This design was run with modified .lib files in place of the original ASAP7 PDK's. Gate delays, capacitances and power were changed (see the excerpt below), so these are not the results of the original ASAP7. The PDK's .lef, .gds and wire RC files are unchanged.

`config.mk`:
```
export PLATFORM = asap7
export DESIGN_NAME = mem_arbiter
export DESIGN_NICKNAME = d
export VERILOG_FILES = /design/src/rtl/mem_arbiter_pkg.sv /design/src/rtl/mem_arbiter_starve.sv /design/src/rtl/mem_arbiter.sv
export SDC_FILE = /design/constraint.sdc
export NUM_CORES = 1
export LEC_CHECK = 0
export ABC_CLOCK_PERIOD_IN_PS = 230
export BC_NLDM_LIB_FILES = /design/modified/asap7sc7p5t_AO_RVT_FF_nldm_211120.lib /design/modified/asap7sc7p5t_INVBUF_RVT_FF_nldm_220122.lib /design/modified/asap7sc7p5t_OA_RVT_FF_nldm_211120.lib /design/modified/asap7sc7p5t_SIMPLE_RVT_FF_nldm_211120.lib /design/modified/asap7sc7p5t_SEQ_RVT_FF_nldm_220123.lib
export BUFFER_PORTS_ARGS = -buffer_cell BUFx4_ASAP7_75t_R
export CORE_AREA = 1 1 6.8 7
export CORNER = BC
export CTS_BUF_LIST = BUFx4_ASAP7_75t_R BUFx8_ASAP7_75t_R
export CTS_CLUSTER_SIZE = 28
export DETAILED_ROUTE_END_ITERATION = 6
export DIE_AREA = 0 0 7.8 8
export PLACE_DENSITY_LB_ADDON = 0.15
export SLEW_MARGIN = 20
export SYNTH_ARGS = -nofsm -noshare
export SYNTH_HDL_FRONTEND = slang
export SYNTH_HIERARCHICAL = 1
export SYNTH_MINIMUM_KEEP_SIZE = 0
export SYNTH_SLANG_ARGS = --single-unit
```
`constraint.sdc`:
```
# times in ps, capacitances in fF
create_clock -name clk -period 230 [get_ports clk]
set_clock_uncertainty 15 [all_clocks]
set_input_delay 34.5 -clock clk [delete_from_list [all_inputs] [get_ports clk]]
set_output_delay 34.5 -clock clk [all_outputs]
set_load 5 [all_outputs]
```
`src/rtl/mem_arbiter_pkg.sv`:
```
// Shared SoC definitions for the memory arbiter: default bus widths and the
// registered owner-state enumeration that tracks who used the RAM last cycle.
package mem_arbiter_pkg;

  localparam int DEF_ADDR_W = 12;
  localparam int DEF_DATA_W = 8;

  typedef enum logic [1:0] {
    OWN_NONE   = 2'd0,
    OWN_CPU_RD = 2'd1,
    OWN_CPU_WR = 2'd2,
    OWN_VID_RD = 2'd3
  } owner_e;

  // Translate this cycle's grant into the owner recorded for the next cycle.
  function automatic owner_e owner_from_grant(input logic cpu_gnt,
                                              input logic cpu_we,
                                              input logic vid_gnt);
    owner_e own;
    own = OWN_NONE;
    if (cpu_gnt)      own = cpu_we ? OWN_CPU_WR : OWN_CPU_RD;
    else if (vid_gnt) own = OWN_VID_RD;
    return own;
  endfunction

endpackage

```
`src/rtl/mem_arbiter_starve.sv`:
```
// Starvation guard for the CPU port: counts consecutive cycles in which the
// CPU asks for the RAM and is refused, and raises force_cpu once the count
// reaches STARVE_MAX so the next conflict goes to the CPU.
module mem_arb_starve #(
  parameter int STARVE_MAX = 4
) (
  input  logic clk,
  input  logic rst,
  input  logic cpu_req,
  input  logic cpu_gnt,
  output logic force_cpu
);

  localparam logic [3:0] MAX_C = 4'(STARVE_MAX);

  logic [3:0] r_starve_cnt;

  assign force_cpu = (r_starve_cnt == MAX_C);

  // Saturating denial counter; any grant or dropped request restarts it.
  always_ff @(posedge clk or posedge rst) begin
    if (rst) begin
      r_starve_cnt <= 4'd0;
    end else if (cpu_req && !cpu_gnt) begin
      if (r_starve_cnt != MAX_C) r_starve_cnt <= r_starve_cnt + 4'd1;
    end else begin
      r_starve_cnt <= 4'd0;
    end
  end

endmodule

```
`src/rtl/mem_arbiter.sv`:
```
// Single-port RAM arbiter between a CPU and a video fetch unit.
// Video wins conflicts unless the CPU has been refused STARVE_MAX times in
// a row. Read data returns one cycle after the grant and is steered to the
// requester recorded in the owner register.
// Optional build macro: MEM_ARB_STATS_EN adds the cpu_stall_cnt output.
module mem_arbiter
  import mem_arbiter_pkg::*;
#(
  parameter int ADDR_W     = DEF_ADDR_W,
  parameter int DATA_W     = DEF_DATA_W,
  parameter int STARVE_MAX = 4
) (
  input  logic              clk,
  input  logic              rst,
  input  logic              cpu_req,
  input  logic              cpu_we,
  input  logic [ADDR_W-1:0] cpu_addr,
  input  logic [DATA_W-1:0] cpu_wdata,
  output logic              cpu_gnt,
  output logic              cpu_rvalid,
  output logic [DATA_W-1:0] cpu_rdata,
  input  logic              vid_req,
  input  logic [ADDR_W-1:0] vid_addr,
  output logic              vid_gnt,
  output logic              vid_rvalid,
  output logic [DATA_W-1:0] vid_rdata,
  output logic              mem_en,
  output logic              mem_we,
  output logic [ADDR_W-1:0] mem_addr,
  output logic [DATA_W-1:0] mem_wdata,
`ifdef MEM_ARB_STATS_EN
  output logic [15:0]       cpu_stall_cnt,
`endif
  input  logic [DATA_W-1:0] mem_rdata
);

  logic   w_force_cpu;
  logic   w_cpu_gnt;
  logic   w_vid_gnt;
  owner_e r_owner;

  mem_arb_starve #(
    .STARVE_MAX (STARVE_MAX)
  ) u_starve (
    .clk       (clk),
    .rst       (rst),
    .cpu_req   (cpu_req),
    .cpu_gnt   (w_cpu_gnt),
    .force_cpu (w_force_cpu)
  );

  // Grant decision: the CPU takes the RAM when alone or when starved;
  // reset masks both grants so nothing reaches the RAM while it is held.
  always_comb begin
    w_cpu_gnt = !rst && cpu_req && (!vid_req || w_force_cpu);
    w_vid_gnt = !rst && vid_req && !w_cpu_gnt;
  end

  // RAM port mux: the winner drives address and data, idle cycles drive 0.
  always_comb begin
    mem_en    = w_cpu_gnt | w_vid_gnt;
    mem_we    = w_cpu_gnt & cpu_we;
    mem_addr  = '0;
    mem_wdata = '0;
    if (w_cpu_gnt) begin
      mem_addr  = cpu_addr;
      mem_wdata = cpu_wdata;
    end else if (w_vid_gnt) begin
      mem_addr  = vid_addr;
    end
  end

  assign cpu_gnt = w_cpu_gnt;
  assign vid_gnt = w_vid_gnt;

  // Remember who used the RAM so the returning read data can be steered;
  // the async clear also drops any read that was in flight at reset.
  always_ff @(posedge clk or posedge rst) begin
    if (rst) r_owner <= OWN_NONE;
    else     r_owner <= owner_from_grant(w_cpu_gnt, cpu_we, w_vid_gnt);
  end

  assign cpu_rvalid = (r_owner == OWN_CPU_RD);
  assign vid_rvalid = (r_owner == OWN_VID_RD);
  assign cpu_rdata  = mem_rdata;
  assign vid_rdata  = mem_rdata;

`ifdef MEM_ARB_STATS_EN
  logic [15:0] r_stall_cnt;

  // Count cycles the CPU waited, sticking at all-ones.
  always_ff @(posedge clk or posedge rst) begin
    if (rst)                                             r_stall_cnt <= 16'd0;
    else if (cpu_req && !w_cpu_gnt && r_stall_cnt != 16'hFFFF) r_stall_cnt <= r_stall_cnt + 16'd1;
  end

  assign cpu_stall_cnt = r_stall_cnt;
`endif

endmodule

```
`asap7_excerpts/config.mk`:
```
# Some lines of asap7/config.mk
# A value set with ?= is a default, which the design's own settings replace.
export DONT_USE_CELLS          = *x1p*_ASAP7* *xp*_ASAP7*
export DONT_USE_CELLS          += SDF* ICG*
export IO_PLACER_H             ?= M4
export IO_PLACER_V             ?= M5
export PLACE_DENSITY ?= 0.60
export MIN_ROUTING_LAYER       ?= M2
export MIN_CLK_ROUTING_LAYER   ?= M4
export MAX_ROUTING_LAYER       ?= M7
```
`asap7_excerpts/tech.lef`:
```
# Some lines of asap7/lef/asap7_tech_1x_201209.lef
LAYER M1
  TYPE ROUTING ;
  DIRECTION VERTICAL ;
  PITCH 0.036 ;
  WIDTH 0.018 ;
END M1
LAYER M2
  TYPE ROUTING ;
  DIRECTION HORIZONTAL ;
  WIDTH 0.018 ;
  PITCH 0.045 0.036 ;
END M2
LAYER M3
  TYPE ROUTING ;
  DIRECTION VERTICAL ;
  PITCH 0.036 ;
  WIDTH 0.018 ;
END M3
LAYER M4
  TYPE ROUTING ;
  DIRECTION HORIZONTAL ;
  PITCH 0.048 ;
  WIDTH 0.024 ;
END M4
LAYER M5
  TYPE ROUTING ;
  DIRECTION VERTICAL ;
  PITCH 0.048 ;
  WIDTH 0.024 ;
END M5
LAYER M6
  TYPE ROUTING ;
  DIRECTION HORIZONTAL ;
  PITCH 0.064 ;
  WIDTH 0.032 ;
END M6
LAYER M7
  TYPE ROUTING ;
  DIRECTION VERTICAL ;
  PITCH 0.064 ;
  WIDTH 0.032 ;
  TYPE ROUTING ;
  DIRECTION VERTICAL ;
END M7
# Some lines of asap7/lef/asap7sc7p5t_28_R_1x_220121a.lef
SITE asap7sc7p5t
  CLASS CORE ;
  SIZE 0.054 BY 0.270 ;
END asap7sc7p5t
```
`asap7_excerpts/setRC.tcl`:
```
# Some lines of asap7/setRC.tcl
# Resistance in kohm and capacitance in fF, per um of wire. Final timing uses extracted values instead.
set_layer_rc -layer M2 -resistance 4.62311E-02 -capacitance 1.84542E-01
set_layer_rc -layer M3 -resistance 3.63251E-02 -capacitance 1.53955E-01
set_layer_rc -layer M4 -resistance 2.03083E-02 -capacitance 1.89434E-01
set_layer_rc -layer M5 -resistance 1.93005E-02 -capacitance 1.71593E-01
set_layer_rc -layer M6 -resistance 1.18619E-02 -capacitance 1.76146E-01
set_layer_rc -layer M7 -resistance 1.25311E-02 -capacitance 1.47030E-01
set_wire_rc -signal -resistance 3.23151E-02 -capacitance 1.73323E-01
set_wire_rc -clock -resistance 5.13971E-02 -capacitance 1.44549E-01
```
`asap7_excerpts/modified/cells.lib`:
```
/* modified .lib: these are not the original PDK's values */
/* Excerpt of the modified library that the flow read. Cells: for some kinds of gate, the type with
   the most instances after synthesis (run 1). Some cells of the worst setup path after synthesis
   (run 1) are included. Delay tables are given for some arcs of that path, cut to the rows and
   columns near its slews and loads. Where several tables fit an arc's edges, the slowest sets its
   delay; tables that set no delay on this path are left out. The other tables are samples, cut to
   their first index points. Units and nominal conditions, the same in each file, are given once.
   Everything else is left out. */
/* /design/modified/asap7sc7p5t_AO_RVT_FF_nldm_211120.lib (modified) */
library (asap7sc7p5t_AO_RVT_FF_nldm_211120) {
  delay_model : table_lookup;
  capacitive_load_unit (1,ff);
  leakage_power_unit : "1pW";
  time_unit : "1ps";
  voltage_unit : "1V";
  nom_voltage : 0.77;
  lu_table_template (delay_template_7x7_x1) {
    variable_1 : input_net_transition;
    variable_2 : total_output_net_capacitance;
  }
  power_lut_template (power_template_7x7_x1) {
    variable_1 : input_transition_time;
    variable_2 : total_output_net_capacitance;
  }
  cell (AO32x1_ASAP7_75t_R) {
    area : 0.11664;
    leakage_power () {
      value : 76.9968;
    }
    pin (Y) {
      direction : output;
      function : "(A1 * A2 * A3) + (B1 * B2)";
      max_capacitance : 46.08;
      timing () {
        related_pin : "A3";
        timing_sense : positive_unate;
        timing_type : combinational;
        when : "(A1 * A2 * B1 * !B2)";
        cell_fall (delay_template_7x7_x1) {
          index_1 ("10, 20");
          index_2 ("2.88, 5.76");
          values ( \
            "32.8406, 40.8752", \
            "35.5067, 43.556" \
          );
        }
      }
      internal_power () {
        related_pin : "B2";
        when : "(!A1 * !A2 * !A3 * B1)";
        rise_power (power_template_7x7_x1) {
          index_1 ("5, 10, 20");
          index_2 ("0.72, 1.44");
          values ( \
            "0.136633, 0.141604", \
            "0.132745, 0.137368", \
            "0.128942, 0.130627" \
          );
        }
      }
    }
    pin (A1) {
      direction : input;
      capacitance : 0.528136;
      rise_capacitance : 0.523481;
      fall_capacitance : 0.528136;
    }
    pin (A2) {
      direction : input;
      capacitance : 0.44625;
      rise_capacitance : 0.44625;
      fall_capacitance : 0.443069;
    }
    pin (A3) {
      direction : input;
      capacitance : 0.491576;
      rise_capacitance : 0.491576;
      fall_capacitance : 0.48814;
    }
    pin (B1) {
      direction : input;
      capacitance : 0.461614;
      rise_capacitance : 0.460901;
      fall_capacitance : 0.461614;
    }
    pin (B2) {
      direction : input;
      capacitance : 0.420935;
      rise_capacitance : 0.420935;
      fall_capacitance : 0.416057;
    }
  }
}
/* /design/modified/asap7sc7p5t_INVBUF_RVT_FF_nldm_220122.lib (modified) */
library (asap7sc7p5t_INVBUF_RVT_FF_nldm_211120) {
  lu_table_template (delay_template_7x7_x1) {
    variable_1 : input_net_transition;
    variable_2 : total_output_net_capacitance;
  }
  cell (BUFx12f_ASAP7_75t_R) {
    area : 0.26244;
    pin (Y) {
      direction : output;
      function : "A";
      max_capacitance : 368.64;
      timing () {
        related_pin : "A";
        timing_sense : positive_unate;
        timing_type : combinational;
        cell_fall (delay_template_7x7_x1) {
          index_1 ("5, 10");
          index_2 ("5.76, 11.52, 23.04");
          values ( \
            "22.4212, 25.618, 30.9517", \
            "25.3543, 28.5535, 33.9277" \
          );
        }
      }
    }
    pin (A) {
      direction : input;
      capacitance : 2.39361;
      rise_capacitance : 2.39361;
      fall_capacitance : 2.38916;
    }
  }
  cell (BUFx2_ASAP7_75t_R) {
    area : 0.0729;
    leakage_power () {
      value : 101.765;
    }
    pin (Y) {
      direction : output;
      function : "A";
      max_capacitance : 92.16;
    }
    pin (A) {
      direction : input;
      capacitance : 0.530879;
      rise_capacitance : 0.530879;
      fall_capacitance : 0.53057;
    }
  }
  cell (INVx1_ASAP7_75t_R) {
    area : 0.04374;
    leakage_power () {
      value : 26.4191;
    }
    pin (Y) {
      direction : output;
      function : "!A";
      max_capacitance : 46.08;
      timing () {
        related_pin : "A";
        timing_sense : negative_unate;
        timing_type : combinational;
        cell_fall (delay_template_7x7_x1) {
          index_1 ("20, 40");
          index_2 ("0.72, 1.44");
          values ( \
            "8.78085, 11.989", \
            "11.0342, 15.3597" \
          );
        }
      }
    }
    pin (A) {
      direction : input;
      capacitance : 0.875156;
      rise_capacitance : 0.875108;
      fall_capacitance : 0.875156;
    }
  }
}
/* /design/modified/asap7sc7p5t_OA_RVT_FF_nldm_211120.lib (modified) */
library (asap7sc7p5t_OA_RVT_FF_nldm_211120) {
  lu_table_template (delay_template_7x7_x1) {
    variable_1 : input_net_transition;
    variable_2 : total_output_net_capacitance;
  }
  cell (OA21x2_ASAP7_75t_R) {
    area : 0.10206;
    leakage_power () {
      value : 133.784;
    }
    pin (Y) {
      direction : output;
      function : "(A1 * B) + (A2 * B)";
      max_capacitance : 92.16;
      timing () {
        related_pin : "A1";
        timing_sense : positive_unate;
        timing_type : combinational;
        cell_rise (delay_template_7x7_x1) {
          index_1 ("5, 10");
          index_2 ("1.44, 2.88");
          values ( \
            "17.0425, 19.8", \
            "18.635, 21.3931" \
          );
        }
      }
    }
    pin (A1) {
      direction : input;
      capacitance : 0.859516;
      rise_capacitance : 0.848067;
      fall_capacitance : 0.859516;
    }
    pin (A2) {
      direction : input;
      capacitance : 0.901401;
      rise_capacitance : 0.901401;
      fall_capacitance : 0.901305;
    }
    pin (B) {
      direction : input;
      capacitance : 0.884486;
      rise_capacitance : 0.884486;
      fall_capacitance : 0.87466;
    }
  }
}
/* /design/modified/asap7sc7p5t_SIMPLE_RVT_FF_nldm_211120.lib (modified) */
library (asap7sc7p5t_SIMPLE_RVT_FF_nldm_250407) {
  lu_table_template (delay_template_7x7) {
    variable_1 : input_net_transition;
    variable_2 : total_output_net_capacitance;
  }
  power_lut_template (power_template_7x7) {
    variable_1 : input_transition_time;
    variable_2 : total_output_net_capacitance;
  }
  cell (AND2x2_ASAP7_75t_R) {
    area : 0.08748;
    cell_leakage_power : 101.442;
    leakage_power () {
      value : 101.442;
    }
    pin (Y) {
      direction : output;
      function : "(A * B)";
      max_capacitance : 92.16;
      internal_power () {
        related_pin : "B";
        rise_power (power_template_7x7) {
          index_1 ("5, 10");
          index_2 ("1.44, 2.88");
          values ( \
            "0.612122, 0.632563", \
            "0.602867, 0.620734" \
          );
        }
      }
    }
    pin (A) {
      direction : input;
      capacitance : 0.797393;
      rise_capacitance : 0.797393;
      fall_capacitance : 0.781473;
    }
    pin (B) {
      direction : input;
      capacitance : 0.813586;
      rise_capacitance : 0.812356;
      fall_capacitance : 0.813586;
    }
  }
  cell (AND2x4_ASAP7_75t_R) {
    area : 0.1458;
    pin (Y) {
      direction : output;
      function : "(A * B)";
      max_capacitance : 184.32;
      timing () {
        related_pin : "B";
        timing_sense : positive_unate;
        timing_type : combinational;
        cell_fall (delay_template_7x7) {
          index_1 ("10, 20, 40");
          index_2 ("2.88, 5.76");
          values ( \
            "14.9085, 17.1035", \
            "18.0034, 20.1982", \
            "22.618, 24.9326" \
          );
        }
      }
    }
    pin (A) {
      direction : input;
      capacitance : 1.59089;
      rise_capacitance : 1.59089;
      fall_capacitance : 1.55901;
    }
    pin (B) {
      direction : input;
      capacitance : 1.53309;
      rise_capacitance : 1.53037;
      fall_capacitance : 1.53309;
    }
  }
  cell (NAND2x2_ASAP7_75t_R) {
    area : 0.1458;
    cell_leakage_power : 134.363;
    leakage_power () {
      value : 134.363;
    }
    pin (Y) {
      direction : output;
      function : "(!A) + (!B)";
      max_capacitance : 92.16;
      timing () {
        related_pin : "B";
        timing_sense : negative_unate;
        timing_type : combinational;
        cell_fall (delay_template_7x7) {
          index_1 ("20, 40");
          index_2 ("1.44, 2.88");
          values ( \
            "7.51059, 9.90564", \
            "8.98187, 12.1819" \
          );
        }
      }
    }
    pin (A) {
      direction : input;
      capacitance : 1.93116;
      rise_capacitance : 1.93116;
      fall_capacitance : 1.87329;
    }
    pin (B) {
      direction : input;
      capacitance : 2.04402;
      rise_capacitance : 2.04051;
      fall_capacitance : 2.04402;
    }
  }
  cell (NOR2x1_ASAP7_75t_R) {
    area : 0.08748;
    cell_leakage_power : 28.8999;
    leakage_power () {
      value : 28.8999;
    }
    pin (Y) {
      direction : output;
      function : "(!A * !B)";
      max_capacitance : 46.08;
      timing () {
        related_pin : "B";
        timing_sense : negative_unate;
        timing_type : combinational;
        cell_rise (delay_template_7x7) {
          index_1 ("10, 20, 40");
          index_2 ("1.44, 2.88, 5.76");
          values ( \
            "10.3731, 14.5703, 22.7723", \
            "13.0928, 18.0052, 26.248", \
            "16.6164, 23.0308, 33.0991" \
          );
        }
      }
    }
    pin (A) {
      direction : input;
      capacitance : 1.18749;
      rise_capacitance : 1.1475;
      fall_capacitance : 1.18749;
    }
    pin (B) {
      direction : input;
      capacitance : 1.20357;
      rise_capacitance : 1.20357;
      fall_capacitance : 1.20143;
    }
  }
  cell (OR3x1_ASAP7_75t_R) {
    area : 0.08748;
    pin (Y) {
      direction : output;
      function : "(A) + (B) + (C)";
      max_capacitance : 46.08;
      timing () {
        related_pin : "A";
        timing_sense : positive_unate;
        timing_type : combinational;
        cell_fall (delay_template_7x7) {
          index_1 ("5, 10, 20");
          index_2 ("1.44, 2.88, 5.76");
          values ( \
            "37.8368, 45.6625, 59.2528", \
            "40.0851, 47.9228, 61.521", \
            "45.3223, 53.1604, 66.7642" \
          );
        }
      }
    }
    pin (A) {
      direction : input;
      capacitance : 0.705991;
      rise_capacitance : 0.705991;
      fall_capacitance : 0.704664;
    }
    pin (B) {
      direction : input;
      capacitance : 0.662242;
      rise_capacitance : 0.649577;
      fall_capacitance : 0.662242;
    }
    pin (C) {
      direction : input;
      capacitance : 0.697969;
      rise_capacitance : 0.683816;
      fall_capacitance : 0.697969;
    }
  }
  cell (OR3x2_ASAP7_75t_R) {
    area : 0.10206;
    cell_leakage_power : 114.737;
    leakage_power () {
      value : 114.737;
    }
    pin (Y) {
      direction : output;
      function : "(A) + (B) + (C)";
      max_capacitance : 92.16;
    }
    pin (A) {
      direction : input;
      capacitance : 0.706937;
      rise_capacitance : 0.706937;
      fall_capacitance : 0.705819;
    }
    pin (B) {
      direction : input;
      capacitance : 0.662185;
      rise_capacitance : 0.649395;
      fall_capacitance : 0.662185;
    }
    pin (C) {
      direction : input;
      capacitance : 0.694881;
      rise_capacitance : 0.680797;
      fall_capacitance : 0.694881;
    }
  }
  cell (TIEHIx1_ASAP7_75t_R) {
    area : 0.04374;
    cell_leakage_power : 0.501611;
    leakage_power () {
      value : 0.501611;
    }
    pin (H) {
      direction : output;
      function : "1";
    }
  }
  cell (XNOR2x1_ASAP7_75t_R) {
    area : 0.17496;
    cell_leakage_power : 94.3782;
    leakage_power () {
      value : 94.3782;
    }
    pin (Y) {
      direction : output;
      function : "(A * B) + (!A * !B)";
      max_capacitance : 46.08;
      timing () {
        related_pin : "A";
        timing_sense : non_unate;
        timing_type : combinational;
        cell_rise (delay_template_7x7) {
          index_1 ("5, 10");
          index_2 ("0.72, 1.44");
          values ( \
            "8.97021, 11.3671", \
            "10.8677, 13.2194" \
          );
        }
      }
    }
    pin (A) {
      direction : input;
      capacitance : 2.05109;
      rise_capacitance : 1.99663;
      fall_capacitance : 2.05109;
    }
    pin (B) {
      direction : input;
      capacitance : 2.07307;
      rise_capacitance : 2.05564;
      fall_capacitance : 2.07307;
    }
  }
}
/* /design/modified/asap7sc7p5t_SEQ_RVT_FF_nldm_220123.lib (modified) */
library (asap7sc7p5t_SEQ_RVT_FF_nldm_220123) {
  lu_table_template (delay_template_7x7) {
    variable_1 : input_net_transition;
    variable_2 : total_output_net_capacitance;
  }
  power_lut_template (passive_power_template_7x1) {
    variable_1 : input_transition_time;
  }
  cell (DFFASRHQNx1_ASAP7_75t_R) {
    area : 0.37908;
    leakage_power () {
      value : 137.283;
    }
    pin (QN) {
      direction : output;
      function : "IQN";
      max_capacitance : 46.08;
      timing () {
        related_pin : "CLK";
        timing_sense : non_unate;
        timing_type : rising_edge;
        cell_rise (delay_template_7x7) {
          index_1 ("5, 10");
          index_2 ("2.88, 5.76");
          values ( \
            "43.5271, 52.6244", \
            "44.9634, 54.0588" \
          );
        }
      }
    }
    pin (CLK) {
      direction : input;
      capacitance : 0.633972;
      rise_capacitance : 0.633972;
      fall_capacitance : 0.633727;
      internal_power () {
        when : "(!D * !RESETN * !SETN * !QN)";
        rise_power (passive_power_template_7x1) {
          index_1 ("5, 10");
          values ( \
            "0.364605, 0.359329" \
          );
        }
      }
    }
    pin (D) {
      direction : input;
      capacitance : 0.785521;
      rise_capacitance : 0.785521;
      fall_capacitance : 0.781844;
    }
    pin (RESETN) {
      direction : input;
      capacitance : 1.01167;
      rise_capacitance : 1.01167;
      fall_capacitance : 1.00838;
    }
    pin (SETN) {
      direction : input;
      capacitance : 1.46722;
      rise_capacitance : 1.46426;
      fall_capacitance : 1.46722;
    }
    ff (IQN,IQNN) {
      clear : "!SETN";
      clocked_on : "CLK";
      next_state : "!D";
      preset : "!RESETN";
    }
  }
}
```
(results with the modified .lib)
# [Use of the excerpt's cells after synthesis (run 1)]
[synth_cells_by_type] cell="AND2x2" n=25 total_area_um2=2.187
[synth_cells_by_type] cell="BUFx2" n=17 total_area_um2=1.239
[synth_cells_by_type] cell="AO32x1" n=12 total_area_um2=1.400
[synth_cells_by_type] cell="INVx1" n=8 total_area_um2=0.350
[synth_cells_by_type] cell="DFFASRHQNx1" n=6 total_area_um2=2.274
[synth_cells_by_type] cell="OA21x2" n=4 total_area_um2=0.408
[synth_cells_by_type] cell="BUFx12f" n=2 total_area_um2=0.525
[synth_cells_by_type] cell="AND2x4" n=2 total_area_um2=0.292
[synth_cells_by_type] cell="NOR2x1" n=2 total_area_um2=0.175
[synth_cells_by_type] cell="TIEHIx1" n=2 total_area_um2=0.087
[synth_cells_by_type] cell="XNOR2x1" n=1 total_area_um2=0.175
[synth_cells_by_type] cell="NAND2x2" n=1 total_area_um2=0.146
[synth_cells_by_type] cell="OR3x2" n=1 total_area_um2=0.102
[synth_cells_by_type] cell="OR3x1" n=1 total_area_um2=0.087
[synth_cells_by_type] cell="other types (6)" n=13 total_area_um2=1.531
[synth_cells_by_type] cell="total" n=97 total_area_um2=10.979

# [Cell delays on the worst setup path before layout (run 1)]
# Ideal clock, no wire load.
[synth_path_start] path_kind="reg-to-output" launch_clk_at_ps=0.0
[synth_path_arcs] cell="DFFASRHQNx1" pins="CLK->QN" edges="rise->rise" input_transition_ps=0.0 fanout=4 load_cap_fF=4.34 arc_delay_ps=46.7
[synth_path_arcs] cell="INVx1" pins="A->Y" edges="rise->fall" input_transition_ps=33.6 fanout=1 load_cap_fF=0.70 arc_delay_ps=10.2
[synth_path_arcs] cell="OR3x1" pins="A->Y" edges="fall->fall" input_transition_ps=12.7 fanout=2 load_cap_fF=2.05 arc_delay_ps=44.8
[synth_path_arcs] cell="NOR2x1" pins="B->Y" edges="fall->rise" input_transition_ps=28.2 fanout=3 load_cap_fF=3.73 arc_delay_ps=22.7
[synth_path_arcs] cell="NAND2x2" pins="B->Y" edges="rise->fall" input_transition_ps=31.8 fanout=2 load_cap_fF=2.43 arc_delay_ps=10.3
[synth_path_arcs] cell="AND2x4" pins="B->Y" edges="fall->fall" input_transition_ps=13.6 fanout=5 load_cap_fF=4.34 arc_delay_ps=17.1
[synth_path_arcs] cell="BUFx12f" pins="A->Y" edges="fall->fall" input_transition_ps=8.8 fanout=10 load_cap_fF=5.62 arc_delay_ps=24.6
[synth_path_arcs] cell="AO32x1" pins="A3->Y" edges="fall->fall" input_transition_ps=11.7 fanout=1 load_cap_fF=5.00 arc_delay_ps=39.2
[synth_capture] t_arrival_ps=215.7 required_time_ps=180.5 path_slack_ps=-35.2

(results with the modified .lib)
==> results of run 1 <==
## where the power goes
part	switching [W]	total, W	internal, W	leakage (nW)
Combinational	0.0000463	0.000113	0.0000671	16.1
Clock	0.0000155	0.0000470	0.0000314	0.267
Sequential	0.00000184	0.0000339	0.0000321	0.464
## worst register-to-register path, stage delays in order, from the launching register on
cell and delay, ps:
DFFASRHQNx1 42, INVx1 10, OR3x1 30, NOR2x1 29, OA211x2 46, BUFx6f 35, INVx3 9, AND2x4 16
AND3x1 20
## final cells by class
type | count | area (µm²) | area share, %
clock buffers | 3 | 0.3062 | 1.521
inverters | 9 | 0.4374 | 2.172
multi-input cells | 58 | 6.517 | 32.37
flip-flops and latches | 6 | 2.274 | 11.30
well taps | 42 | 1.225 | 6.083
tie cells | 6 | 0.2624 | 1.303
repair buffers | 79 | 9.113 | 45.26
## through the flow
step | hold WS, ps | worst slack (ps) | TNS [ps]
2_1_floorplan | 18.29 | -32.24 | -692.3
6_report | 6.318 | -101.7 | -2360
3_5_place_dp | 54.15 | -43.98 | -904.6
4_1_cts | 5.995 | -101.9 | -2320
5_1_grt | 6.612 | -108.6 | -2558
3_3_place_gp | 54.15 | -40.83 | -844.6
## state kept, by name, summed over array words and instances (netlist names)
signal	flops
u_starve/r_starve_cnt	4
r_owner	2
## routing by layer
| layer | wire [µm] | vias to the layer above | track usage (%) |
|---|---|---|---|
| M1 | - | 432 | - |
| M2 | 93 | 511 | 11.30 |
| M3 | 147 | 83 | 12.86 |
| M4 | 42 | 48 | 3.184 |
| M5 | 38 | 3 | 4.570 |
| M6 | 0 | 0 | 0.1058 |
| M7 | 0 | - | 0 |
## logic make-up after synthesis
family,Yosys count,synth area share (%)
DFF,6,20.72
xor gates and xnor gates,2,3.054
other,2,0.7968
buffers and inverters,33,26.43
AOI/OAI and AO/OA,18,18.59
and+or+nand+nor,36,30.41
## how the worst min path moves through the flow
stage	from	end	slack [ps]	cells past startpoint
finish	cpu_we	r_owner[1]	6	3
global route	cpu_we	r_owner[1]	7	3
floorplan	rst	u_starve/r_starve_cnt[0]	18	1
detailed placement	mem_rdata[2]	cpu_rdata[2]	54	0
CTS	cpu_we	r_owner[1]	6	3
global placement	mem_rdata[2]	cpu_rdata[2]	54	0
## placed cells by master, fill, tap and decap left out
cell         count
BUFx4           42
BUFx6f          28
AND2x2          18
AO32x2          12
BUFx3           12
AND2x4           9
INVx1            7
DFFASRHQNx1      6
TIEHIx1          6
OA21x2           5
AND3x1           4
OA211x2          2
NOR2x1           2
INVx2            1
NAND2x2          1
OR3x1            1
INVx3            1
XOR2x2           1
OR3x2            1
OAI21x1          1
XNOR2x1          1
## synthesized netlist by cell type, drive strengths merged (2+ instances only)
| cell | instances |
|---|---|
| AND3 | 4 |
| INV | 9 |
| DFFASRHQN | 6 |
| BUF | 24 |
| AND2 | 27 |
| TIEHI | 2 |
| OR3 | 2 |
| AO32 | 12 |
| OA21 | 4 |
| NOR2 | 2 |
## timing repair
item                       in CTS  in global routing
gates resized for setup        51                  2
cloned                          2                  0
setup endpoints to repair      26                 28
pin swaps                       8                  4
setup buffers                   2                  2
==> metrics.log, run 1 <==
INFO  metric outcome = complete, but fails checks
INFO  metric violations_in_the_final_reports = setup timing
INFO  metric critical-path-slowest-cell = OR3x1
INFO  metric finalInstanceArea = just over 20 µm²
INFO  metric globalRoute.totalOverflow = 0
INFO  metric detailed_route_via_count = about 1100
INFO  metric asyncSetResetFlopFracSynth = 100.0%
INFO  metric worst_reg2reg_startpoint = u_starve/r_starve_cnt[1]
INFO  metric rsz0062_at_grt = true
INFO  metric synthDistinctLibCells = 20
INFO  metric clock_sink_count = 6
INFO  metric first_global_vias = 1175
INFO  metric p_leak = 16.81 nW
INFO  metric post-route-period-util = 144.2%
INFO  metric clock_root_buffer_master = BUFx4
INFO  metric worst_case_setup_margin_in_the_final_layout = -101.7 ps
INFO  metric ctsHtreeMaxLevel = 1
INFO  metric final_period_minus_worst_setup_slack = 331.7 ps
INFO  metric tritoncts_clock_tree = built
INFO  metric design.portCount = 87
INFO  metric grt_usage = under 10%
INFO  metric initialDrtViolationCount = 28
INFO  metric setup.worst_path.start = u_starve/r_starve_cnt[1]
INFO  metric floorplan.die_area = ~62 µm²
INFO  metric critical_path_data_required_time = around 180 ps
INFO  metric synth_area_per_cell = about 0.11 µm²
INFO  metric synth-seq-area-share = just over 20%
INFO  metric clock.fmax = between 3000 and 4000 MHz
INFO  metric synth_area_leaders = DFFASRHQNx1 21%, AND2x2 20%, AO32x1 13%
INFO  metric r2r_end = u_starve/r_starve_cnt[0]
INFO  metric predominant_post_synthesis_flop_cell = DFFASRHQNx1
INFO  metric worstSetupEndpoint = mem_addr[2]
INFO  metric worst_setup_path_end_kind = output port
INFO  metric fin_cells = slightly above 200
INFO  metric arrival = ~280 ps
INFO  metric cpPeakStageDelay = between 40 and 50 ps
INFO  metric detail-route-antenna-nets = 0
INFO  metric slew_violations = 0
INFO  metric core.rowCount = 21
INFO  metric routed_wirelength = about 320 µm
INFO  metric dr.pass1.iters = 2
INFO  metric diodes_inserted = 0
INFO  metric cp_num_buf_inv = 2
INFO  metric path_clk_slew = about 17 ps
INFO  metric worst-r2r-setup-slack = -33 ps
INFO  metric netlist.area_leader.share = between 20% and 30%
INFO  metric grt_pass1_wl = between 500 and 600 µm
INFO  metric maxCapViolCount = 0
INFO  metric flow.area_growth_from_synthesis = 83.40%
INFO  metric hold_class = in2reg
INFO  metric setup_viol = 29
INFO  metric tightestPinTransition = roughly 45 ps
INFO  metric yosys.area.top_type = DFFASRHQNx1
INFO  metric synth_area = approximately 11 µm²
INFO  metric globalplace.congestion = between 0.5 and 0.6
INFO  metric worst-path-max-fanout = 13
INFO  metric fp.dieW = between 7 and 8 µm
INFO  metric timing.setup.critical_path_class = reg2out
INFO  metric yosys_warnings = 33
INFO  metric power.density_cell_area = approximately 9700 mW/mm²
INFO  metric route.detailed.vias_per_inst = between 5 and 6
INFO  metric starting_density_of_the_core = around 34%
INFO  metric drt-wirelength-per-cell = around 1.6 µm
INFO  metric worst_skew_pair.late_latency = ~65 ps
INFO  metric grt_max_degree = 14
INFO  metric final_core_util = between 60 and 70%
INFO  metric area_inside_the_core_boundary = between 30 and 40 µm²
INFO  metric worst-path-stages = 7
INFO  metric io_buffer_count = 62
INFO  metric route.detailed.drc = 0
INFO  metric hpwl = between 200 and 300 µm
INFO  metric share_of_final_layout_standard_cells_stronger_than_drive_strength_1 = between 80% and 90%
INFO  metric worst_ir_drop_vdd = around 0.0045 V
INFO  metric finalHoldViolCount = 0
INFO  metric power.total = between 0.00015 and 0.0002 W
INFO  metric maxSlewHeadroom = between 80 and 90%
INFO  metric crit_path_start_kind = flip-flop
INFO  metric n_fill_cell = between 150 and 200
INFO  metric netlist_instances = just under 100
INFO  metric postSynthRegisterBits = 6
INFO  metric place.detailed.instances = between 150 and 200
INFO  metric tritoncts.num_buffers = 3
INFO  metric cts.hold.buffers_added = 0
INFO  metric cts.path.max_buffers = 2
INFO  metric rr_worst_depth = 8
INFO  metric design.final.nets = around 210
INFO  metric crit_family = simple AND/OR/NAND/NOR gates
INFO  metric die_height = ~8 µm
INFO  metric placed_inst_area = about 18 µm²
INFO  metric crit_path_cell_trace = INVx1 -> OR3x1 -> NOR2x1 -> NAND2x2 -> AND2x4 -> AO32x2 -> BUFx6f
(Power assumes the default switching activity.)
==> run 2: changes to the inputs <==
- ABC_AREA: unset -> 1
- CORE_AREA: 1 1 6.8 7 -> 1 1 6.9 7.1
- DIE_AREA: 0 0 7.8 8 -> 0 0 7.9 8.1
(results with the modified .lib)
==> metrics.log, run 2 <==
INFO  metric setup_viol = 23 (-21%)
INFO  metric flip_flop_count_of_the_largest_register_after_layout = 4 (unchanged)
INFO  metric synthDistinctLibCells = 21 (+5.0%)
INFO  metric synth_area_leaders = NAND2x1 21%, NAND3x1 19%, DFFASRHQNx1 18%
INFO  metric worst-path-max-fanout = 6 (-7)
INFO  metric p_leak = 17.14 nW (+2.0%)
INFO  metric m4_usage = 3.634% (+0.45 points)
INFO  metric first_global_vias = 1241 (+5.6%)
INFO  metric area_taken_by_multi_input_logic_gates = 9.433 µm² (+45%)
INFO  metric drt-wirelength-per-cell = 1.502 µm (-5.0%)
INFO  metric design.final.nets = 230 (+11%)
INFO  metric grt_usage = 6.857% (+0.37 points)
INFO  metric io_buffer_count = 62 (unchanged)
INFO  metric violations_in_the_final_reports = setup timing
INFO  metric worst_reg2reg_startpoint = u_starve/r_starve_cnt[3]
INFO  metric timing.setup.critical_path_class = reg2out
INFO  metric rr_worst_depth = 10 (+2)
INFO  metric ctsHtreeMaxLevel = 1 (unchanged)
INFO  metric asyncSetResetFlopFracSynth = 100.0% (unchanged)
INFO  metric tightestPinTransition = 53.56 ps (+8.826 ps)
INFO  metric starting_density_of_the_core = 35.69% (+1.9 points)
INFO  metric seq_area = 2.274 µm² (unchanged)
INFO  metric detail-route-antenna-nets = 0 (unchanged)
INFO  metric clock.fmax = 3141 MHz (+4.2%)
INFO  metric critical_path_data_required_time = 181 ps (about the same)
INFO  metric route.detailed.vias_per_inst = 5.062 (-4.6%)
INFO  metric setup.worst_path.start = u_starve/r_starve_cnt[3]
INFO  metric maxCapViolCount = 0 (unchanged)
INFO  metric synth_area = 12.36 µm² (+13%)
INFO  metric dr.pass1.iters = 2 (unchanged)
INFO  metric n_fill_cell = 194 (+4.3%)
INFO  metric flow.area_growth_from_synthesis = 86.08%
INFO  metric cts.path.max_buffers = 2 (unchanged)
INFO  metric worst_skew_pair.late_latency = 65 ps (about the same)
INFO  metric detailed_route_via_count = 1149 (+6.7%)
INFO  metric final_period_minus_worst_setup_slack = 318.4 ps (-13.32 ps)
INFO  metric top_cell_types_by_occurrence_after_synthesis = 30 x NAND2x1, 16 x BUFx2, 15 x NAND3x1
INFO  metric drt-m2-wl = 98 µm (+5.4%)
INFO  metric crit_path_start_kind = flip-flop
INFO  metric maxSlewHeadroom = 83.26% (-2.8 points)
INFO  metric initialDrtViolationCount = 16 (-43%)
INFO  metric fp.dieW = 7.900 µm (+1.3%)
INFO  metric share_of_final_layout_standard_cells_stronger_than_drive_strength_1 = 62.84% (-20 points)
INFO  metric route.detailed.drc = 0 (unchanged)
INFO  metric biggestRegsByFlops = u_starve/r_starve_cnt x4, r_owner x2
INFO  metric arrival = 269 ps (-13 ps)
INFO  metric slew_violations = 0 (unchanged)
INFO  metric placement.setup.worst_slack = -37.21 ps (+6.766 ps)
INFO  metric worst-r2r-setup-slack = 0.7 ps (+34 ps)
INFO  metric m2_usage = 11.75% (+0.46 points)
INFO  metric grt_pass1_wl = 553 µm (+5.5%)
INFO  metric design.portCount = 87 (unchanged)
INFO  metric power.density_cell_area = 8565 mW/mm² (-11%)
INFO  metric worst_case_setup_margin_in_the_final_layout = -88.35 ps (+13.32 ps)
INFO  metric clock_sink_count = 6 (unchanged)
INFO  metric tritoncts_clock_tree = built
INFO  metric hpwl = 280.9 µm (+8.7%)
INFO  metric diodes_inserted = 0 (unchanged)
INFO  metric outcome = complete, but fails checks
INFO  metric yosys_warnings = 33 (unchanged)
INFO  metric wl_m3 = 161 µm (+9.5%)
INFO  metric synth_area_per_cell = 0.1114 µm² (-1.6%)
INFO  metric synthMostInstantiatedCell = NAND2x1
INFO  metric finalHoldViolCount = 0 (unchanged)
INFO  metric predominant_post_synthesis_flop_cell = DFFASRHQNx1
INFO  metric globalplace.congestion = 0.4911 (-2.4%)
INFO  metric path_clk_slew = 16 ps (about the same)
INFO  metric post-route-period-util = 138.4% (-5.8 points)
INFO  metric rsz0062_at_grt = true
INFO  metric registers.top_by_ff_count = u_starve/r_starve_cnt
INFO  metric netlist_instances = 111 (+14%)
INFO  metric clock_root_buffer_master = BUFx4
INFO  metric yosys.area.top_type = NAND2x1
INFO  metric floorplan.die_area = 63.99 µm² (+2.5%)
INFO  metric worst_ir_drop_vdd = 0.007110 V (+56%)
INFO  metric route.m4.wl = 42 µm (unchanged)
INFO  metric synth-seq-area-share = 18.40% (-2.3 points)
INFO  metric area_inside_the_core_boundary = 34.64 µm² (+6.7%)
INFO  metric most_common_library_cell_in_the_layout_ignoring_fill_and_taps = BUFx4
INFO  metric grt_max_degree = 25 (+11)
INFO  metric fin_hold_ws = 7.210 ps (+0.8918 ps)
INFO  metric gr-usage-m3 = 13.75% (+0.89 points)
INFO  metric postSynthRegisterBits = 6 (unchanged)
INFO  metric r2r_end = u_starve/r_starve_cnt[2]
INFO  metric hold_class = in2async
INFO  metric worst_setup_path_end_kind = output port
INFO  metric tritoncts.num_buffers = 3 (unchanged)
INFO  metric netlist.area_leader.share = 21.23% (+0.51 points)
INFO  metric die_height = 8.100 µm (+1.2%)
INFO  metric layout.cells.most_common_list = 52 x BUFx4, 23 x NAND2x1, 18 x BUFx3
INFO  metric routed_wirelength = 341 µm (+6.2%)
INFO  metric grt.busiest_layer = M3
INFO  metric globalRoute.totalOverflow = 0 (unchanged)
INFO  metric core.rowCount = 22 (+4.8%)
-- run 2: changes by cell type after synthesis, sizes merged, moves of 4 or more --
cell   previous run  this run
NAND2             1        31
AND2             27         4
NAND3             0        15
AO32             12         0
AND3              4         9
INV               9        13
OA21              4         0
-- run 2: power breakdown --
part           total [W]  internal [W]  switching (W)  leakage, nW
logic           0.000116     0.0000594      0.0000570         16.4
clock network  0.0000471     0.0000314      0.0000157        0.267
registers      0.0000336     0.0000318     0.00000184        0.463
total           0.000197      0.000123      0.0000745         17.1
-- run 2: kinds of logic (layout without fill, tap and decap cells) --
group / Yosys count / in the layout / synth area share (%)
compound gates: 5 / 5 / 5.425
buf+inv: 34 / 99 / 19.22
flops: 6 / 6 / 18.40
other cells: 2 / 6 / 0.7075
simple gates: 64 / 67 / 56.25
-- run 2: repair_timing --
action | in CTS | in global routing
cloned | 3 | 0
gates resized for setup | 32 | 3
setup endpoints to repair | 30 | 27
pin swaps | 5 | 3
setup buffers | 4 | 2
hold endpoints to repair | 1 | 0
hold buffers | 1 | 0
-- run 2: critical path: stages (launching register included) --
cell and delay (ps):
DFFASRHQNx1 46, INVx2 10, NOR2x1 12, AND2x2 19, AOI211x1 23, BUFx6f 44
NAND2x1 12, NAND2x1 8, BUFx6f 27
-- run 2: area by class of cell --
class | count | share of cell area (%)
multi-input cells | 72 | 41.00
repair buffers | 83 | 38.28
flip-flops and latches | 6 | 9.886
well taps | 44 | 5.577
inverters | 13 | 2.788
clock buffers | 3 | 1.331
tie cells | 6 | 1.141
-- run 2: worst max path at each step --
stage | end | slack (ps) | depth (start not counted)
3_3_place_gp | cpu_gnt | -32 | 8
4_1_cts | mem_addr[8] | -85 | 8
5_1_grt | mem_addr[8] | -97 | 8
6_report | mem_addr[2] | -88 | 8
2_1_floorplan | mem_addr[10] | -28 | 6
3_5_place_dp | mem_we | -37 | 8
-- run 2: through the flow --
stage	util [%]	instance area (µm²)	total power, W	instances	setup TNS (ps)
finish	66.41	23.01	0.0001971	227	-1926
global route	66.41	23.01	0.0002033	227	-2113
CTS	65.40	22.66	0.0001974	225	-1890
detailed placement	60.14	20.83	0.0001407	214	-848.2
global placement	60.14	20.83	0.0001400	214	-721.9
floorplan	-	14.01	0.0001105	115	-280.3
-- run 2: per-layer routing --
metal,vias to the layer above,share of wire (%)
M5,0,11
M2,545,29
M7,-,0
M4,65,12
M6,0,0
M3,69,47
M1,470,-
==> run 3: changes to the inputs <==
--- a/config.mk
+++ b/config.mk
@@ -10,10 +10,10 @@
 export BC_NLDM_LIB_FILES = /design/modified/asap7sc7p5t_AO_RVT_FF_nldm_211120.lib /design/modified/asap7sc7p5t_INVBUF_RVT_FF_nldm_220122.lib /design/modified/asap7sc7p5t_OA_RVT_FF_nldm_211120.lib /design/modified/asap7sc7p5t_SIMPLE_RVT_FF_nldm_211120.lib /design/modified/asap7sc7p5t_SEQ_RVT_FF_nldm_220123.lib
 export BUFFER_PORTS_ARGS = -buffer_cell BUFx4_ASAP7_75t_R
-export CORE_AREA = 1 1 6.9 7.1
+export CORE_AREA = 1.5 1.5 7.4 7.6
 export CORNER = BC
 export CTS_BUF_LIST = BUFx4_ASAP7_75t_R BUFx8_ASAP7_75t_R
 export CTS_CLUSTER_SIZE = 28
 export DETAILED_ROUTE_END_ITERATION = 6
-export DIE_AREA = 0 0 7.9 8.1
+export DIE_AREA = 0 0 8.9 9.1
 export PLACE_DENSITY_LB_ADDON = 0.15
 export SLEW_MARGIN = 20
==> constraint.sdc (replaced) <==
# times in ps, capacitances in fF
create_clock -name clk -period 230 [get_ports clk]
set_clock_uncertainty 15 [all_clocks]
set_input_delay 23 -clock clk [delete_from_list [all_inputs] [get_ports clk]]
set_output_delay 23 -clock clk [all_outputs]
set_load 5 [all_outputs]
(results with the modified .lib)
==> metrics.log, run 3 (synthesis results as in run 2) <==
INFO  metric crit_path_start_kind = flip-flop
INFO  metric share_of_final_layout_standard_cells_stronger_than_drive_strength_1 = 58.89% (-4.0 points)
INFO  metric maxSlewHeadroom = 84.97% (+1.7 points)
INFO  metric core.rowCount = 22 (unchanged)
INFO  metric die_height = 9.100 µm (+12%)
INFO  metric most_common_library_cell_in_the_layout_ignoring_fill_and_taps = BUFx4
INFO  metric p_seq_share = 17.4% (+0.3 points)
INFO  metric globalRoute.totalOverflow = 0 (unchanged)
INFO  metric drt-m2-wl = 122 µm (+24%)
INFO  metric hold_class = in2reg
INFO  metric crit_family = buffers and inverters
INFO  metric switching_share = 37.54% (-0.25 points)
INFO  metric initialDrtViolationCount = 13 (-3)
INFO  metric cpPeakStageDelay = 45 ps (about the same)
INFO  metric detailed_route_via_count = 1135 (-1.2%)
INFO  metric worst_case_setup_margin_in_the_final_layout = -74.05 ps (+14.30 ps)
INFO  metric clock_power_share = 24.2% (+0.3 points)
INFO  metric tritoncts.num_buffers = 3 (unchanged)
INFO  metric post-route-period-util = 132.2% (-6.2 points)
INFO  metric finalHoldViolCount = 0 (unchanged)
INFO  metric timing.setup.critical_path_class = reg2out
INFO  metric final_period_minus_worst_setup_slack = 304.1 ps (-14.30 ps)
INFO  metric rsz0062_at_grt = true
INFO  metric power.density_cell_area = 8818 mW/mm² (+3.0%)
INFO  metric globalplace.congestion = 0.4810 (-2.1%)
INFO  metric route.detailed.drc = 0 (unchanged)
INFO  metric design.final.nets = 227 (-1.3%)
INFO  metric biggestRegsByFlops = u_starve/r_starve_cnt x4, r_owner x2
INFO  metric setup_viol = 26 (+13%)
INFO  metric critical-path-slowest-cell = DFFASRHQNx1
INFO  metric registers.top_by_ff_count = u_starve/r_starve_cnt
INFO  metric tightestPinTransition = 48.09 ps (-5.478 ps)
INFO  metric starting_density_of_the_core = 35.36% (-0.33 points)
INFO  metric floorplan.die_area = 80.99 µm² (+27%)
INFO  metric highest_signal_layer_in_the_routed_design = M5
INFO  metric power.share.combinational = 58.4% (-0.6 points)
INFO  metric fp.dieW = 8.900 µm (+13%)
INFO  metric detail-route-antenna-nets = 0 (unchanged)
INFO  metric cp_num_buf_inv = 3 (unchanged)
INFO  metric worst_setup_path_end_kind = output port
INFO  metric maxCapViolCount = 0 (unchanged)
INFO  metric hpwl = 302.2 µm (+7.6%)
INFO  metric flow.area_growth_from_synthesis = 77.24%
INFO  metric tritoncts_clock_tree = built
INFO  metric routed_wirelength = 361 µm (+5.9%)
INFO  metric slew_violations = 0 (unchanged)
INFO  metric layout.cells.most_common_list = 52 x BUFx4, 20 x NAND2x1, 15 x NAND3x1, 15 x BUFx6f, 14 x BUFx3
INFO  metric violations_in_the_final_reports = setup timing
INFO  metric grt_pass1_wl = 558 µm (+0.90%)
INFO  metric route.detailed.vias_per_inst = 5.067 (+0.10%)
INFO  metric fin_setup_tns = -1668 ps (+258.2 ps)
INFO  metric route.m4.wl = 41 µm (-2.4%)
INFO  metric io_buffer_count = 62 (unchanged)
INFO  metric drt-wirelength-per-cell = 1.612 µm (+7.3%)
INFO  metric wl_m3 = 166 µm (+3.1%)
INFO  metric crit_path_cell_trace = INVx2 -> NOR2x1 -> AND2x2 -> AOI211x1 -> BUFx6f -> NAND2x1 -> NAND2x1 -> BUFx6f
INFO  metric p_leak = 15.88 nW (-7.3%)
INFO  metric ctsHtreeMaxLevel = 1 (unchanged)
INFO  metric cts.path.max_buffers = 2 (unchanged)
INFO  metric outcome = complete, but fails checks
INFO  metric critical_path_data_required_time = 192 ps (+12 ps)
INFO  metric grt_usage = 5.570% (-1.3 points)
INFO  metric flip_flop_count_of_the_largest_register_after_layout = 4 (unchanged)
INFO  metric design.portCount = 87 (unchanged)
INFO  metric clock.fmax = 3289 MHz (+4.7%)
INFO  metric worst-path-max-fanout = 7 (+1)
INFO  metric cellInternalPower = 0.0001207 W (-1.5%)
INFO  metric switching_power = 0.00007255 W (-2.6%)
INFO  metric clock_sink_count = 6 (unchanged)
INFO  metric worst_skew_pair.late_latency = 65 ps (about the same)
INFO  metric clock_root_buffer_master = BUFx4
INFO  metric area_inside_the_core_boundary = 34.96 µm² (+0.93%)
INFO  metric dr.pass1.iters = 3 (+1)
INFO  metric diodes_inserted = 0 (unchanged)
INFO  metric worst_ir_drop_vdd = 0.009465 V (+33%)
INFO  metric first_global_vias = 1177 (-5.2%)
INFO  metric arrival = 266 ps (-3 ps)
INFO  metric grt_max_degree = 25 (unchanged)
INFO  metric path_clk_slew = 16 ps (about the same)
INFO  metric power.total = 0.0001932 W (-1.9%)
==> run 3: metal layers <==
layer / GRT usage (%) / vias to the layer above
M7: 0 / -
M1: - / 463
M5: 2.865 / 0
M3: 11.35 / 82
M4: 2.854 / 54
M2: 10.19 / 536
M6: 0 / 0
==> run 3: layout make-up <==
class | instances | area [µm²]
Timing Repair Buffer | 81 | 8.631
Tie cell | 6 | 0.2624
Multi-Input combinational cell | 71 | 8.529
Sequential cell | 6 | 2.274
Inverter | 13 | 0.6269
Clock buffer | 3 | 0.3062
Fill cell | 207 | 13.05
Tap cell | 44 | 1.283
==> run 3: timing repair <==
item | in CTS | in global routing
hold endpoints to repair | 11 | 4
setup buffers | 3 | 1
endpoints found under the setup margin | 27 | 30
resized for setup | 33 | 7
pin swaps | 4 | 0
gates cloned | 3 | 0
hold buffers | 3 | 1
==> run 3: worst reg2reg max path: cells and delay by family, from the launching register on <==
family | cells | stage delay (ps)
flip-flops | 1 | 46
AO/OA/AOI/OAI | 1 | 20
AND/OR/NAND/NOR | 3 | 40
buffers and inverters | 4 | 99
==> run 3: final timing paths <==
path / cells past startpoint / slack, ps / from / endpoint
worst max register to register: 8 / -2 / u_starve/r_starve_cnt[3] / r_owner[0]
min in group asynchronous: 4 / 20 / rst / r_owner[1]
worst min-delay path: 4 / 7 / cpu_req / r_owner[0]
worst min register to register: 2 / 61 / u_starve/r_starve_cnt[1] / u_starve/r_starve_cnt[0]
worst max-delay path: 8 / -74 / u_starve/r_starve_cnt[3] / mem_addr[8]
max in group asynchronous: 4 / 164 / rst / r_owner[0]
==> run 3: power groups by stage <==
stage               sequential, W  clock (W)  combinational, W
global route            0.0000338  0.0000491          0.000117
floorplan               0.0000367          0         0.0000683
global placement        0.0000344          0         0.0000993
finish                  0.0000337  0.0000467          0.000113
detailed placement      0.0000345          0         0.0000998
CTS                     0.0000337  0.0000473          0.000111
==> run 3: stage by stage <==
stage / cells / cell area [µm²] / hold slack [ps] / setup WS, ps / utilization (%)
finish: 224 / 21.91 / 7.404 / -74.05 / 62.68
global route: 224 / 21.91 / 7.875 / -84.27 / 62.68
CTS: 222 / 21.42 / 1.727 / -73.84 / 61.26
detailed placement: 210 / 19.49 / 31.15 / -20.05 / 55.75
global placement: 210 / 19.49 / 31.15 / -15.94 / 55.75
floorplan: 115 / 12.85 / 6.793 / -16.03 / -
